### config.mk
export PLATFORM = asap7
export DESIGN_NAME = buzzer_scheduler_flat
export DESIGN_NICKNAME = d
export VERILOG_FILES = /design/src/rtl/buzzer_scheduler_if.sv /design/src/rtl/buzzer_scheduler.sv /design/src/flat_wrapper.sv
export SDC_FILE = /design/constraint.sdc
export NUM_CORES = 1
export LEC_CHECK = 0
export ABC_AREA = 1
export BUFFER_PORTS_ARGS = -buffer_cell BUFx2_ASAP7_75t_R
export CAP_MARGIN = 20
export CORE_MARGIN = 1.5
export CORE_UTILIZATION = 50
export CORNER = WC
export DETAILED_ROUTE_END_ITERATION = 6
export GPL_ROUTABILITY_DRIVEN = 0
export HOLD_SLACK_MARGIN = 5.0
export PLACE_DENSITY = 0.7
export SYNTH_ARGS = -nofsm -noshare
export SYNTH_HDL_FRONTEND = slang
export SYNTH_SLANG_ARGS = --single-unit
### constraint.sdc
# times in ps, capacitances in fF
create_clock -name clk -period 460 [get_ports clk]
set_input_delay 46 -clock clk [delete_from_list [all_inputs] [get_ports clk]]
set_output_delay 46 -clock clk [all_outputs]
set_load 10 [all_outputs]
### src/rtl/buzzer_scheduler_if.sv
// Bus between the sensor debounce logic and the buzzer scheduler:
// alarm requests and clock enable in, buzzer drive and status out.
interface buzzer_scheduler_if #(
    parameter int N_REQ = 3
);
    logic             ena;
    logic [N_REQ-1:0] req;
    logic [N_REQ-1:0] buzz;
    logic [2:0]       grant_id;
    logic             busy;
    logic [N_REQ-1:0] done;

    modport master (
        output ena, req,
        input  buzz, grant_id, busy, done
    );

    modport slave (
        input  ena, req,
        output buzz, grant_id, busy, done
    );
endinterface

### src/rtl/buzzer_scheduler.sv
// Round-robin time-sharing of one alarm-burst resource: fixed-length burst on
// one buzzer line, then a fixed silent gap, with per-sensor pending latches.
module buzzer_scheduler #(
    parameter int N_REQ      = 3,
    parameter int ON_CYCLES  = 31,
    parameter int GAP_CYCLES = 8
) (
    input  logic                clk,
    input  logic                rst,
    buzzer_scheduler_if.slave   bus
);

    localparam int LW = (N_REQ > 1) ? $clog2(N_REQ) : 1;
    localparam logic [7:0] ON_LAST  = 8'(ON_CYCLES);
    localparam logic [7:0] GAP_LAST = 8'(GAP_CYCLES);

    typedef enum logic [1:0] {
        S_IDLE = 2'd0,
        S_ON   = 2'd1,
        S_GAP  = 2'd2
    } state_t;

    state_t           state_q;
    logic [7:0]       cnt_q;
    logic [LW-1:0]    last_q;
    logic [N_REQ-1:0] pend_q;
    logic [N_REQ-1:0] pend_d;
    logic [N_REQ-1:0] buzz_q;
    logic [N_REQ-1:0] done_q;
    logic [2:0]       grant_q;
    logic             busy_q;

    logic [N_REQ-1:0] eff;
    logic [LW-1:0]    g;
    logic [N_REQ-1:0] g_onehot;
    logic             fire;

    // First set bit of e, searching p+1, p+2, ... with wrap at N_REQ.
    function automatic logic [LW-1:0] rr_pick(input logic [N_REQ-1:0] e,
                                              input logic [LW-1:0]    p);
        logic [LW-1:0] pick;
        logic [LW:0]   sum;
        logic          found;
        pick  = p;
        found = 1'b0;
        for (int i = 1; i <= N_REQ; i++) begin
            sum = {1'b0, p} + (LW+1)'(i);
            if (sum >= (LW+1)'(N_REQ)) begin
                sum = sum - (LW+1)'(N_REQ);
            end
            if (!found && e[sum[LW-1:0]]) begin
                pick  = sum[LW-1:0];
                found = 1'b1;
            end
        end
        return pick;
    endfunction

    always_comb begin
        eff      = pend_q | bus.req;
        g        = rr_pick(eff, last_q);
        g_onehot = {{(N_REQ-1){1'b0}}, 1'b1} << g;
        fire     = (|eff) &&
                   ((state_q == S_IDLE) ||
                    ((state_q == S_GAP) && (cnt_q == GAP_LAST)));
        // The grant consumes the request sample that produced it; a request
        // still held on later cycles re-pends through the normal capture.
        pend_d = pend_q | bus.req;
        if (fire) begin
            pend_d = pend_d & ~g_onehot;
        end
    end

    always_ff @(posedge clk or posedge rst) begin
        if (rst) begin
            state_q <= S_IDLE;
            cnt_q   <= 8'd0;
            last_q  <= LW'(N_REQ - 1);
            pend_q  <= '0;
            buzz_q  <= '0;
            done_q  <= '0;
            grant_q <= 3'd0;
            busy_q  <= 1'b0;
        end else if (bus.ena) begin
            pend_q <= pend_d;
            done_q <= '0;
            if (fire) begin
                state_q <= S_ON;
                buzz_q  <= g_onehot;
                grant_q <= 3'(g);
                last_q  <= g;
                cnt_q   <= 8'd1;
                busy_q  <= 1'b1;
            end else begin
                case (state_q)
                    S_ON: begin
                        if (cnt_q == ON_LAST) begin
                            state_q <= S_GAP;
                            buzz_q  <= '0;
                            done_q  <= buzz_q;
                            cnt_q   <= 8'd1;
                        end else begin
                            cnt_q <= cnt_q + 8'd1;
                        end
                    end
                    S_GAP: begin
                        if (cnt_q == GAP_LAST) begin
                            state_q <= S_IDLE;
                            busy_q  <= 1'b0;
                        end else begin
                            cnt_q <= cnt_q + 8'd1;
                        end
                    end
                    default: ;
                endcase
            end
        end
    end

    assign bus.buzz     = buzz_q;
    assign bus.grant_id = grant_q;
    assign bus.busy     = busy_q;
    assign bus.done     = done_q;

endmodule

### src/flat_wrapper.sv
// flat-port wrapper written by rule: the top's interface ports become plain ports
module buzzer_scheduler_flat 
#(
    parameter int N_REQ      = 3,
    parameter int ON_CYCLES  = 31,
    parameter int GAP_CYCLES = 8
)
  (clk, rst, bus_ena, bus_req, bus_buzz, bus_grant_id, bus_busy, bus_done);
  buzzer_scheduler_if #(.N_REQ(N_REQ)) bus_i ();
  input  logic clk;
  input  logic rst;
  input wire logic [$bits(bus_i.ena)-1:0] bus_ena;
  input wire logic [$bits(bus_i.req)-1:0] bus_req;
  output wire logic [$bits(bus_i.buzz)-1:0] bus_buzz;
  output wire logic [$bits(bus_i.grant_id)-1:0] bus_grant_id;
  output wire logic [$bits(bus_i.busy)-1:0] bus_busy;
  output wire logic [$bits(bus_i.done)-1:0] bus_done;
  assign bus_i.ena = bus_ena;
  assign bus_i.req = bus_req;
  assign bus_buzz = bus_i.buzz;
  assign bus_grant_id = bus_i.grant_id;
  assign bus_busy = bus_i.busy;
  assign bus_done = bus_i.done;
  buzzer_scheduler #(.N_REQ(N_REQ), .ON_CYCLES(ON_CYCLES), .GAP_CYCLES(GAP_CYCLES)) u_core (.clk(clk), .rst(rst), .bus(bus_i));
endmodule
# Word level (Yosys, flattened, before mapping)
# Cells that the tools add are included.
[word_totals]
elab_cells = 83
output_inout_bits = 10
ff_bits = 24
inputBits = 6
[classes]
addsub = 7
shift = 1
n_lt_le_gt_ge = 6
n_reduce_logical = 19
eq_ne = 7
bitwise_logic = 3
n_mux = 32
[ops]
columns = ["operator", "n"]
rows = [
  ["two-way mux 8 bit", 3],
  ["two-way mux 3 bit", 7],
  ["two-way mux 2 bit", 9],
  ["case mux 8 bit (2 select lines)", 1],
  [">= comparator 3 x 2 -> 1 bit (second input constant)", 3],
  ["less-than comparator 2 x 3 -> 1 bit (second input constant)", 3],
  ["AND reduction 3 bit", 3],
  ["adder 8 x 1 -> 8 bit (second input constant)", 1],
  ["equality test 8 x 4 -> 1 bit (second input constant)", 1],
  ["equality test 8 x 5 -> 1 bit (second input constant)", 1],
  ["two-way mux 1 bit", 8],
  ["nonzero test 2 bit", 4],
  ["adder 2 x 2 -> 3 bit (second input constant)", 2],
  ["binary-select mux 1 bit (select 2 bit)", 3],
  ["inequality test 3 x 2 -> 1 bit (second input constant)", 2],
  ["subtractor 2 bit (second input constant)", 3],
  ["logical AND 1 bit", 4],
  ["case mux 2 bit (2 select lines)", 1],
  ["AND reduction 4 bit", 1],
  ["adder 2 x 1 -> 3 bit (second input constant)", 1],
  ["bitwise AND 3 bit", 1],
  ["inequality test 3 x 1 -> 1 bit (second input constant)", 1],
  ["inverter 3 bit", 1],
  ["OR 3 bit", 1],
  ["9 further kinds", 10],
]

# Logic depth before layout (Yosys ltp)
# Gate-level depths: netlist of run 1.
[logic_depth]
depth_word = 16
ltp_mapped = 11
depth_no_buf = 10

# Worst setup path after synthesis of run 1
# OpenSTA, ideal clock, no wires.
[synth_path]
path_kind = "register -> register"
startpoint = "register u_core.last_q[1]"
endpoint = "register u_core.pend_q[1]"
n_path_buf = 0
t_required_ps = 423.3
synth_period_minus_slack_ps = 431.9
setup_ps = 36.7
arrival_ps = 395.2
stages_incl_launch_ff = 10
path_slack_ps = 28.1
path_cell_list = "DFFASRHQNx1 INVx1 NOR2x1 NAND2x1 NAND2x1 NOR2x2 AOI21x1 OAI21x1 NOR2x1 AOI21x1"
[synth_via]
elab_chain_cells = 16
word_cells_on_any_way = 31
cone_classes = "6 x add/sub; 3 x order compare; 1 x shift; 15 x mux; 2 x bitwise; 4 x reduce/logical"
[synth_lines]
columns = ["item", "line_no", "rtl"]
rows = [
  ["start, declared", "buzzer_scheduler.sv:25", "logic [LW-1:0] last_q;"],
  ["start signal, assigned", "buzzer_scheduler.sv:78", "last_q <= LW'(N_REQ - 1);"],
  ["start signal, assigned", "buzzer_scheduler.sv:91", "last_q <= g;"],
  ["adder 2 x 1 -> 3 bit", "buzzer_scheduler.sv:47", "sum = {1'b0, p} + (LW+1)'(i);"],
  [">= comparator 3 x 2 -> 1 bit / subtractor 2 bit (equally long branches)", "buzzer_scheduler.sv:48, buzzer_scheduler.sv:49", ""],
  ["two-way mux 2 bit", "buzzer_scheduler.sv:48", "if (sum >= (LW+1)'(N_REQ)) begin"],
  ["binary-select mux 1 bit (select 2 bit)", "buzzer_scheduler.sv:51", "if (!found && e[sum[LW-1:0]]) begin"],
  ["two-way mux 1 bit (not written as such)", "buzzer_scheduler.sv:51", ""],
  ["two-way mux 1 bit", "buzzer_scheduler.sv:51", ""],
  ["logical NOT 1 bit", "buzzer_scheduler.sv:51", ""],
  ["logical AND 1 bit", "buzzer_scheduler.sv:51", ""],
  ["two-way mux 1 bit", "buzzer_scheduler.sv:51", ""],
  ["logical NOT 1 bit", "buzzer_scheduler.sv:51", ""],
  ["logical AND 1 bit", "buzzer_scheduler.sv:51", ""],
  ["two-way mux 2 bit (*)", "buzzer_scheduler.sv:51", ""],
  ["<< shifter 1 x 2 -> 3 bit (*)", "buzzer_scheduler.sv:62", "g_onehot = {{(N_REQ-1){1'b0}}, 1'b1} << g;"],
  ["inverter 3 bit (*)", "buzzer_scheduler.sv:70", "pend_d = pend_d & ~g_onehot;"],
  ["bitwise AND 3 bit (*)", "buzzer_scheduler.sv:70", ""],
  ["two-way mux 3 bit (*)", "buzzer_scheduler.sv:69", "if (fire) begin"],
  ["end signal, assigned", "buzzer_scheduler.sv:85", "pend_q <= pend_d;"],
  ["end, declared", "buzzer_scheduler.sv:26", "logic [N_REQ-1:0] pend_q;"],
]
# Every way passes the cells marked *; elsewhere a longest branch is shown, timed or not. The select of a mux whose other input is x is not followed.
# A chain may end at the register's enable or synchronous reset.

# Final worst setup path of run 1
[layout_path]
startpoint = "register u_core.last_q[0]"
endpoint = "register u_core.pend_q[1]"
# The elaborated chain is that of the path after synthesis.

==> results.yml, run 1 <==
finish:
  layout.cells.most_common: "INVx1"
  nets: 263
  layout_common_cells: "INVx1, NAND2x1, BUFx2"
  n_antenna_cell: 0
  fillerInstances: 295
  drive_above_1_share_pct: 23.8
  syn_to_final_growth_pct: 17.6
  final_util_pct: 60.9
sta:
  finalMaxSlewViolations: 0
  finalCritPeriodShare_pct: 97.3
  hold_viol_final: 0
  clock_skew_ps: 7.76
  worst_pin_slew_ps: 184
  fmax_ghz: 2.23
  finalSetupViolCount: 0
  grt_setup_unrepaired: "no"
  finalCriticalPeriod_ps: 448
  max_slew_margin_pct: 42.6
  tns_ps: 0
clock_network:
  htree_levels: 1
  clk_latency_ps: 74
  cts_buffers: 3
  cts.path.max_buffers: 2
  cts_tree: "built"
  cts-root-buf: "BUFx2"
  clkSinkCount: 23
  cts_resized: 0
  clk_pin_slew_ps: 64
drt:
  first_iter_violations: 14
  dr_wl_m4_um: 36
  drt_first_pass_iters: 2
  drt-vias-per-instance: 5.79
  vias: 1783
  wl_m2_um: 182
  m3_length_um: 225
  wl_per_cell_um: 1.48
  ant_nets: 0
  wirelength_um: 455
  remaining_drc_errors: 0
power_and_ir_drop:
  ir_drop_uv: 2140
  power_uw: 344
  power.leakage_nw: 288
  power_density_nw_per_um2: 11100
die:
  initial_utilization_pct: 51.8
  core_area_um2: 50.8
  die_h_um: 10.3
  ios: 16
  rows: 26
  die_area_um2: 105
  die_w_um: 10.3
global_route:
  grt_max_degree: 14
  grt_pass1_vias: 1675
  overflow: 0
  grt_pass1_wl_um: 745
  grtUsageTotal_pct: 5.55
logic_synthesis:
  async_reset_ff_share_pct: 100
  synth.yosys.seq_area_share_pct: 33.1
  avgSynthCellArea_um2: 0.128
  synthCells: 206
  ys.flop_type: "DFFASRHQNx1"
  synthDistinctLibCells: 28
  ys_ff_latch: 23
  syn_area_um2: 26.3
  ys_warn_count: 1
setup_path:
  critPathKind: "flop to flop"
  slowest_stage: "DFFASRHQNx1"
  cp.arrival_ps: 502
  r2r_cells: 8
  crit_fanout: 5
  crit_chain: "XOR2x2, NOR2x2, INVx2, NAND2x2, NOR2x2, OAI21x1, NOR2x1, AOI21x1"
  path_delay_family: "flip-flops"
  worst-path-stages: 8
  crit_path_end_kind: "flop"
  crit_top_cell: "NOR2x2"
  path_buf_inv: 1
  cp.required_ps: 514
  slowest_delay_ps: 140
  cp-start-kind: "flop"
placed_design:
  dpl.hpwl_um: 379
  numPortBuffers: 14
hold_path:
  min_path_cells: 3
  min_path_type: "input pin to flop"
status:
  status: "finished, final reports clean"
job:
  drv_cap: 0
## stage by stage
stage / setup slack [ps] / cell area, um2 / hold WS [ps] / instances
3_3_place_gp: 17.5 / 30.1 / 83.0 / 299
6_report: 12.2 / 30.9 / 12.0 / 308
3_5_place_dp: 13.5 / 30.1 / 82.7 / 299
5_1_grt: 0.0501 / 30.9 / 8.03 / 308
4_1_cts: 10.7 / 30.6 / 7.81 / 304
2_1_floorplan: 28.1 / 27.3 / 37.7 / 228
## what timing repair did
action | in CTS | in global routing
hold buffers | 1 | 1
endpoints found under the setup margin | 0 | 2
setup buffers | 0 | 3
hold endpoints to repair | 1 | 5
## where the power goes
group / switching [mW] / internal, mW / total [mW]
Combinational: 0.160 / 0.0834 / 0.244
Sequential: 0.0133 / 0.0600 / 0.0733
Clock: 0.0144 / 0.0124 / 0.0268
## state kept, by name, indices dropped and copies added (netlist names)
register / flops
u_core.cnt_q: 8
u_core.bus.buzz: 3
u_core.bus.done: 3
u_core.pend_q: 3
u_core.last_q: 2
u_core.state_q: 2
u_core.bus.busy: 1
u_core.bus.grant_id: 1
## cell usage after synthesis (5+ instances only)
cell type / n / area share, %
NAND2x1: 29 / 9.6
AOI21x1: 16 / 7.1
NOR2x1: 25 / 8.3
AND3x1: 7 / 2.3
NAND3x1: 7 / 4.3
XOR2x2: 5 / 3.0
NOR2x2: 5 / 2.8
OAI21x1: 16 / 7.1
DFFASRHQNx1: 23 / 33
INVx1: 32 / 5.3
## cell type report
class | instances | area [um2] | area share, %
sequential | 23 | 8.72 | 28.2
tap | 52 | 1.52 | 4.90
clock buffer | 4 | 0.423 | 1.37
inverter | 36 | 1.68 | 5.42
tie | 24 | 1.05 | 3.39
multi-input combinational | 140 | 15.3 | 49.4
timing repair buffer | 29 | 2.27 | 7.35
## worst paths after layout
path | from | to | slack, ps
min in group asynchronous | rst | u_core.bus.buzz[1]$_DFFE_PP0P_ | 32
setup reg to reg | u_core.last_q[0]$_DFFE_PP0P_ | u_core.pend_q[1]$_DFFE_PP0P_ | 12
setup / recovery | u_core.last_q[0]$_DFFE_PP0P_ | u_core.pend_q[1]$_DFFE_PP0P_ | 12
max in group asynchronous | rst | u_core.cnt_q[2]$_DFFE_PP0P_ | 292
hold / removal | bus_ena | u_core.pend_q[1]$_DFFE_PP0P_ | 12
hold reg to reg | u_core.bus.busy$_DFFE_PP0P_ | u_core.bus.busy$_DFFE_PP0P_ | 83
## routing by layer
metal,global-route usage [%],share of wire (%),vias to the layer above
M7,0,0,-
M6,0,0,0
M5,1.19,2.4,0
M4,1.62,7.9,12
M3,11.3,49,72
M2,12.8,40,977
M1,-,-,722
## worst min-delay path: stages
cell and delay [ps]:
BUFx2 19, BUFx2 36, AOI21x1 19
## logic make-up after synthesis
group / synth area share, %
simple gates: 35.9
buf+inv: 8.43
flops: 33.1
xor+xnor: 3.05
other cells: 0.333
compound gates: 19.1
No activity file was read; power rests on OpenSTA's default activity.
==> run 2, diff against run 1 <==
Settings changed: CORE_ASPECT_RATIO set to 0.9, CORE_UTILIZATION 50 to 60, PLACE_DENSITY 0.7 to 0.82.
==> run 2 against run 1 <==
Compared with the run above: clock-buffer cell count did not move; sequential cell count stayed put; maximum frequency rose by 1.1%; critical path type unchanged.
==> results.yml, run 2 (synthesized netlist as in run 1, its figures left out) <==
status:
  status: "finished, final reports clean"
power_and_ir_drop:
  switching_power_uw: 189
  clkPwrFrac_pct: 7.8
  p_sw_share_pct: 54.3
  p_seq_share_pct: 20.9
  power_density_nw_per_um2: 11100
  p_comb_share_pct: 71.3
  ir_drop_uv: 4570
  intPower_uw: 159
  power.leakage_nw: 297
die:
  rows: 22
  die_w_um: 9.98
  initial_utilization_pct: 63.6
  die_area_um2: 92.6
  core_area_um2: 41.4
  ios: 16
  die_h_um: 9.28
sta:
  finalMaxSlewViolations: 0
  fmax_ghz: 2.26
  hold_viol_final: 0
  finalCriticalPeriod_ps: 443
  finalCritPeriodShare_pct: 96.3
  max_slew_margin_pct: 58.9
  worst_pin_slew_ps: 132
  grt_setup_unrepaired: "no"
  worst_slack_ps: 17.1
  clock_skew_ps: 8.35
  tns_ps: 0
  finalSetupViolCount: 0
global_route:
  gr-usage-m3_pct: 10.7
  grt-busiest-layer: "M2"
  grt_pass1_vias: 1594
  grtUsageTotal_pct: 6.37
  grt_max_degree: 16
  grtUsagem2_pct: 16.9
  overflow: 0
  grt_pass1_wl_um: 758
  grt.m4_usage_pct: 2.64
finish:
  largest_register_ffs: 8
  layout.cells.most_common: "BUFx2"
  multi_input_area_um2: 15.3
  fillerInstances: 252
  nets: 270
  n_antenna_cell: 0
  syn_to_final_growth_pct: 18.7
  regMostFlops: "u_core.cnt_q"
  layout_common_cells: "BUFx2, INVx1, NAND2x1"
  drive_above_1_share_pct: 25.9
  final_cells: 307
  seq_area_um2: 8.72
placed_design:
  place_inst: 295
  numPortBuffers: 14
  post-place-ws_ps: 14.8
  dpl.hpwl_um: 383
setup_path:
  slowest_delay_ps: 141
  crit_path_end_kind: "flop"
  cp-start-kind: "flop"
  slowest_stage: "DFFASRHQNx1"
  cp.arrival_ps: 499
  critPathKind: "flop to flop"
  crit_fanout: 5
  crit_top_cell: "NOR2x2"
  cp.required_ps: 516
  crit_chain: "XOR2x2, NOR2x2, INVx2, NAND2x2, NOR2x2, OAI21x1, NOR2x1, AOI21x1"
drt:
  first_iter_violations: 36
  ant_nets: 0
  wl_per_cell_um: 1.50
  wirelength_um: 461
  drt-vias-per-instance: 6.09
  remaining_drc_errors: 0
  vias: 1870
  drt_first_pass_iters: 3
clock_network:
  clk_latency_ps: 76
  cts_tree: "built"
  htree_levels: 1
  cts_resized: 0
  clk_pin_slew_ps: 65
  cts_buffers: 3
  clkSinkCount: 23
  cts.path.max_buffers: 2
  cts-root-buf: "BUFx2"
hold_path:
  min_path_type: "input pin to flop"
job:
  drv_cap: 0
==> run 2: cell types whose count changed in the layout (fill, tap and decap cells not counted), sizes merged <==
cell	previous run	this run
BUF	33	40
==> run 2: cell type report <==
| type | instances | area share, % |
|---|---|---|
| tie cells | 24 | 3.36 |
| clock buffers | 4 | 1.35 |
| repair buffers | 36 | 8.92 |
| flip-flops and latches | 23 | 27.9 |
| well taps | 44 | 4.11 |
| multi-input cells | 140 | 48.9 |
| inverters | 36 | 5.37 |
==> run 2: critical path: cells and delay by family, from the launching register on <==
kind / cells / cell delay (ps)
DFF: 1 / 141
and+or+nand+nor: 4 / 120
xor gates and xnor gates: 1 / 75
AOI/OAI and AO/OA: 2 / 67
buffers and inverters: 1 / 19
==> run 2: stage by stage <==
stage / util (%) / hold WS, ps / cell area (um2) / power, mW
finish: 75.4 / 11.3 / 31.2 / 0.348
global route: 75.4 / 6.05 / 31.2 / 0.362
CTS: 74.0 / 9.62 / 30.6 / 0.342
detailed placement: 72.7 / 84.6 / 30.1 / 0.315
global placement: 72.7 / 82.3 / 30.1 / 0.312
floorplan: - / 37.7 / 27.3 / 0.287
==> run 2: metal layers <==
layer / vias up / wire length (um)
M1: 736 / -
M2: 1009 / 195
M3: 120 / 199
M4: 5 / 60
M5: 0 / 6
M6: 0 / 0
M7: - / 0
==> run 2: repair_timing <==
action	CTS	global route
setup buffers	0	6
hold buffers	2	0
hold endpoints to repair	8	0
endpoints found under the setup margin	0	7
==> run 2: power groups by stage <==
| stage | clock [mW] | sequential [mW] | combinational (mW) |
|---|---|---|---|
| final | 0.0272 | 0.0726 | 0.248 |
| after global routing | 0.0289 | 0.0738 | 0.260 |
| after CTS | 0.0276 | 0.0728 | 0.241 |
| after detailed placement | 0 | 0.0740 | 0.241 |
| after global placement | 0 | 0.0738 | 0.239 |
| after floorplan | 0 | 0.0737 | 0.213 |
==> run 2: worst paths after layout <==
kind	start	slack, ps	to	cells past startpoint
worst min-delay path	bus_ena	11	u_core.pend_q[1]$_DFFE_PP0P_	3
max in group asynchronous	rst	313	u_core.bus.grant_id[1]$_DFFE_PP0P_	4
worst max register to register	u_core.last_q[0]$_DFFE_PP0P_	17	u_core.pend_q[1]$_DFFE_PP0P_	8
worst min register to register	u_core.bus.busy$_DFFE_PP0P_	79	u_core.bus.busy$_DFFE_PP0P_	1
worst max-delay path	u_core.last_q[0]$_DFFE_PP0P_	17	u_core.pend_q[1]$_DFFE_PP0P_	8
min in group asynchronous	rst	16	u_core.cnt_q[7]$_DFFE_PP0P_	3
==> run 3, diff against run 2 <==
Settings changed: CORE_UTILIZATION 60 to 65, PLACE_DENSITY 0.82 to 0.87.
Clock period 460 ps to 550 ps, I/O delays scaled along.
==> run 3 against run 2 <==
Compared with the run above: critical path depth stayed put; core utilization grew 3.2 points; setup slack gained 51 ps; clock skew decreased by 0.95 ps; final area fell by 5.1%; cell count shrank 6.2%; worst hold slack got worse by 4.0 ps; highest routed layer unchanged; first-iteration DRC count shrank 97%; power down 21%.
==> results.yml, run 3 (synthesized netlist as in run 1, its figures left out) <==
finish:
  nets: 253
  seq_area_um2: 8.72
  design_area_um2: 29.6
  drive_above_1_share_pct: 20.7
  layout_common_cells: "INVx1, NAND2x1, NOR2x1"
  largest_register_ffs: 8
  multi_input_area_um2: 15.3
  regMostFlops: "u_core.cnt_q"
  n_antenna_cell: 0
  syn_to_final_growth_pct: 12.6
  fillerInstances: 197
  layout.cells.most_common: "INVx1"
setup_path:
  slowest_stage: "DFFASRHQNx1"
  crit_start: "u_core.cnt_q[7]$_DFFE_PP0P_"
  cp.arrival_ps: 529
  cp-start-kind: "flop"
  rr_startpoint: "u_core.cnt_q[7]$_DFFE_PP0P_"
  r2r_slack_ps: 68
  crit_fanout: 8
  r2r_cells: 8
  critPathKind: "flop to flop"
  endpoint: "u_core.cnt_q[3]$_DFFE_PP0P_"
  crit_path_end_kind: "flop"
  reg2reg_to: "u_core.cnt_q[3]$_DFFE_PP0P_"
  slowest_delay_ps: 130
  crit_chain: "AND2x2, AND3x1, NAND3x1, NOR2x1, AOI21x1, BUFx2, NAND2x1, OAI21x1"
  cp.required_ps: 597
sta:
  finalSetupViolCount: 0
  tns_ps: 0
  clock_skew_ps: 7.40
  worst_pin_slew_ps: 155
  finalCriticalPeriod_ps: 482
  grt_setup_unrepaired: "no"
  max_slew_margin_pct: 51.6
  fmax_ghz: 2.08
  finalCritPeriodShare_pct: 87.6
  hold_viol_final: 0
  finalMaxSlewViolations: 0
clock_network:
  cts_buffers: 3
  clk_latency_ps: 72
  clkSinkCount: 23
  cts.path.max_buffers: 2
  cts_tree: "built"
  htree_levels: 1
  clk_pin_slew_ps: 59
  cts_setup_buffers: 0
  cts-root-buf: "BUFx2"
global_route:
  grtUsageTotal_pct: 6.05
  gr-usage-m3_pct: 11.4
  grt-busiest-layer: "M2"
  grt_max_degree: 14
  grtUsagem2_pct: 15.6
  grt_pass1_wl_um: 714
  grt_pass1_vias: 1584
  overflow: 0
  grt.m4_usage_pct: 1.58
status:
  status: "finished, final reports clean"
die:
  initial_utilization_pct: 69.8
  die_w_um: 9.71
  rows: 21
  die_area_um2: 87.7
  core_area_um2: 37.7
  die_h_um: 9.04
  ios: 16
hold_path:
  min_path_type: "input pin to asynchronous set/reset pin"
drt:
  wirelength_um: 417
  drt-vias-per-instance: 6.11
  ant_nets: 0
  wl_per_cell_um: 1.45
  drt_first_pass_iters: 3
  vias: 1759
  first_iter_violations: 1
  remaining_drc_errors: 0
placed_design:
  dpl.hpwl_um: 356
  numPortBuffers: 14
  placed_cell_area_um2: 29.3
job:
  drv_cap: 0
power_and_ir_drop:
  power_density_nw_per_um2: 9230
  power.leakage_nw: 269
  ir_drop_uv: 3770
==> run 3: stage by stage <==
step | total power [mW] | instances | util [%] | setup WS [ps] | hold slack (ps)
floorplan | 0.240 | 228 | - | 118 | 46.7
finish | 0.274 | 288 | 78.7 | 68.3 | 7.27
global placement | 0.256 | 283 | 77.7 | 83.8 | 83.6
CTS | 0.274 | 288 | 78.7 | 74.6 | 6.20
global route | 0.285 | 288 | 78.7 | 52.1 | 8.16
detailed placement | 0.257 | 283 | 77.7 | 75.9 | 86.5
==> run 3: power by group <==
part / total, mW / internal (mW) / switching [mW]
Sequential: 0.0639 / 0.0502 / 0.0137
Clock: 0.0173 / 0.00578 / 0.0115
Combinational: 0.192 / 0.0634 / 0.129
==> run 3: metal layers <==
layer / part of all wire, % / wire length [um] / up-vias
M2: 41 / 172 / 938
M1: - / - / 702
M7: 0 / 0 / -
M6: 0 / 0 / 0
M4: 12 / 51 / 10
M3: 45 / 189 / 109
M5: 0.96 / 4 / 0
==> run 3: critical path: cells and delay by family, from the launching register on <==
kind                   cells  cell delay, ps
DFF                        1             130
AOI/OAI and AO/OA          2              78
buffers and inverters      1              72
and+or+nand+nor            5             174
==> run 3: repair_timing <==
item	in CTS	in global routing
hold buffers	1	0
hold endpoints to repair	1	0
resized for setup	0	0
==> run 3: layout make-up <==
cell class,instances,area share (%)
inverters,36,5.66
clock buffers,4,0.984
multi-input cells,140,51.6
tie cells,24,3.54
repair buffers,19,4.68
well taps,42,4.13
flip-flops and latches,23,29.4
==> run 3: worst min-delay path by stage <==
stage / start / endpoint / slack, ps
2_1_floorplan: bus_ena / u_core.pend_q[1]$_DFFE_PP0P_ / 47
3_3_place_gp: u_core.bus.busy$_DFFE_PP0P_ / u_core.bus.busy$_DFFE_PP0P_ / 84
3_5_place_dp: u_core.bus.busy$_DFFE_PP0P_ / u_core.bus.busy$_DFFE_PP0P_ / 86
4_1_cts: rst / u_core.cnt_q[6]$_DFFE_PP0P_ / 6
5_1_grt: rst / u_core.cnt_q[6]$_DFFE_PP0P_ / 8
6_report: rst / u_core.cnt_q[6]$_DFFE_PP0P_ / 7
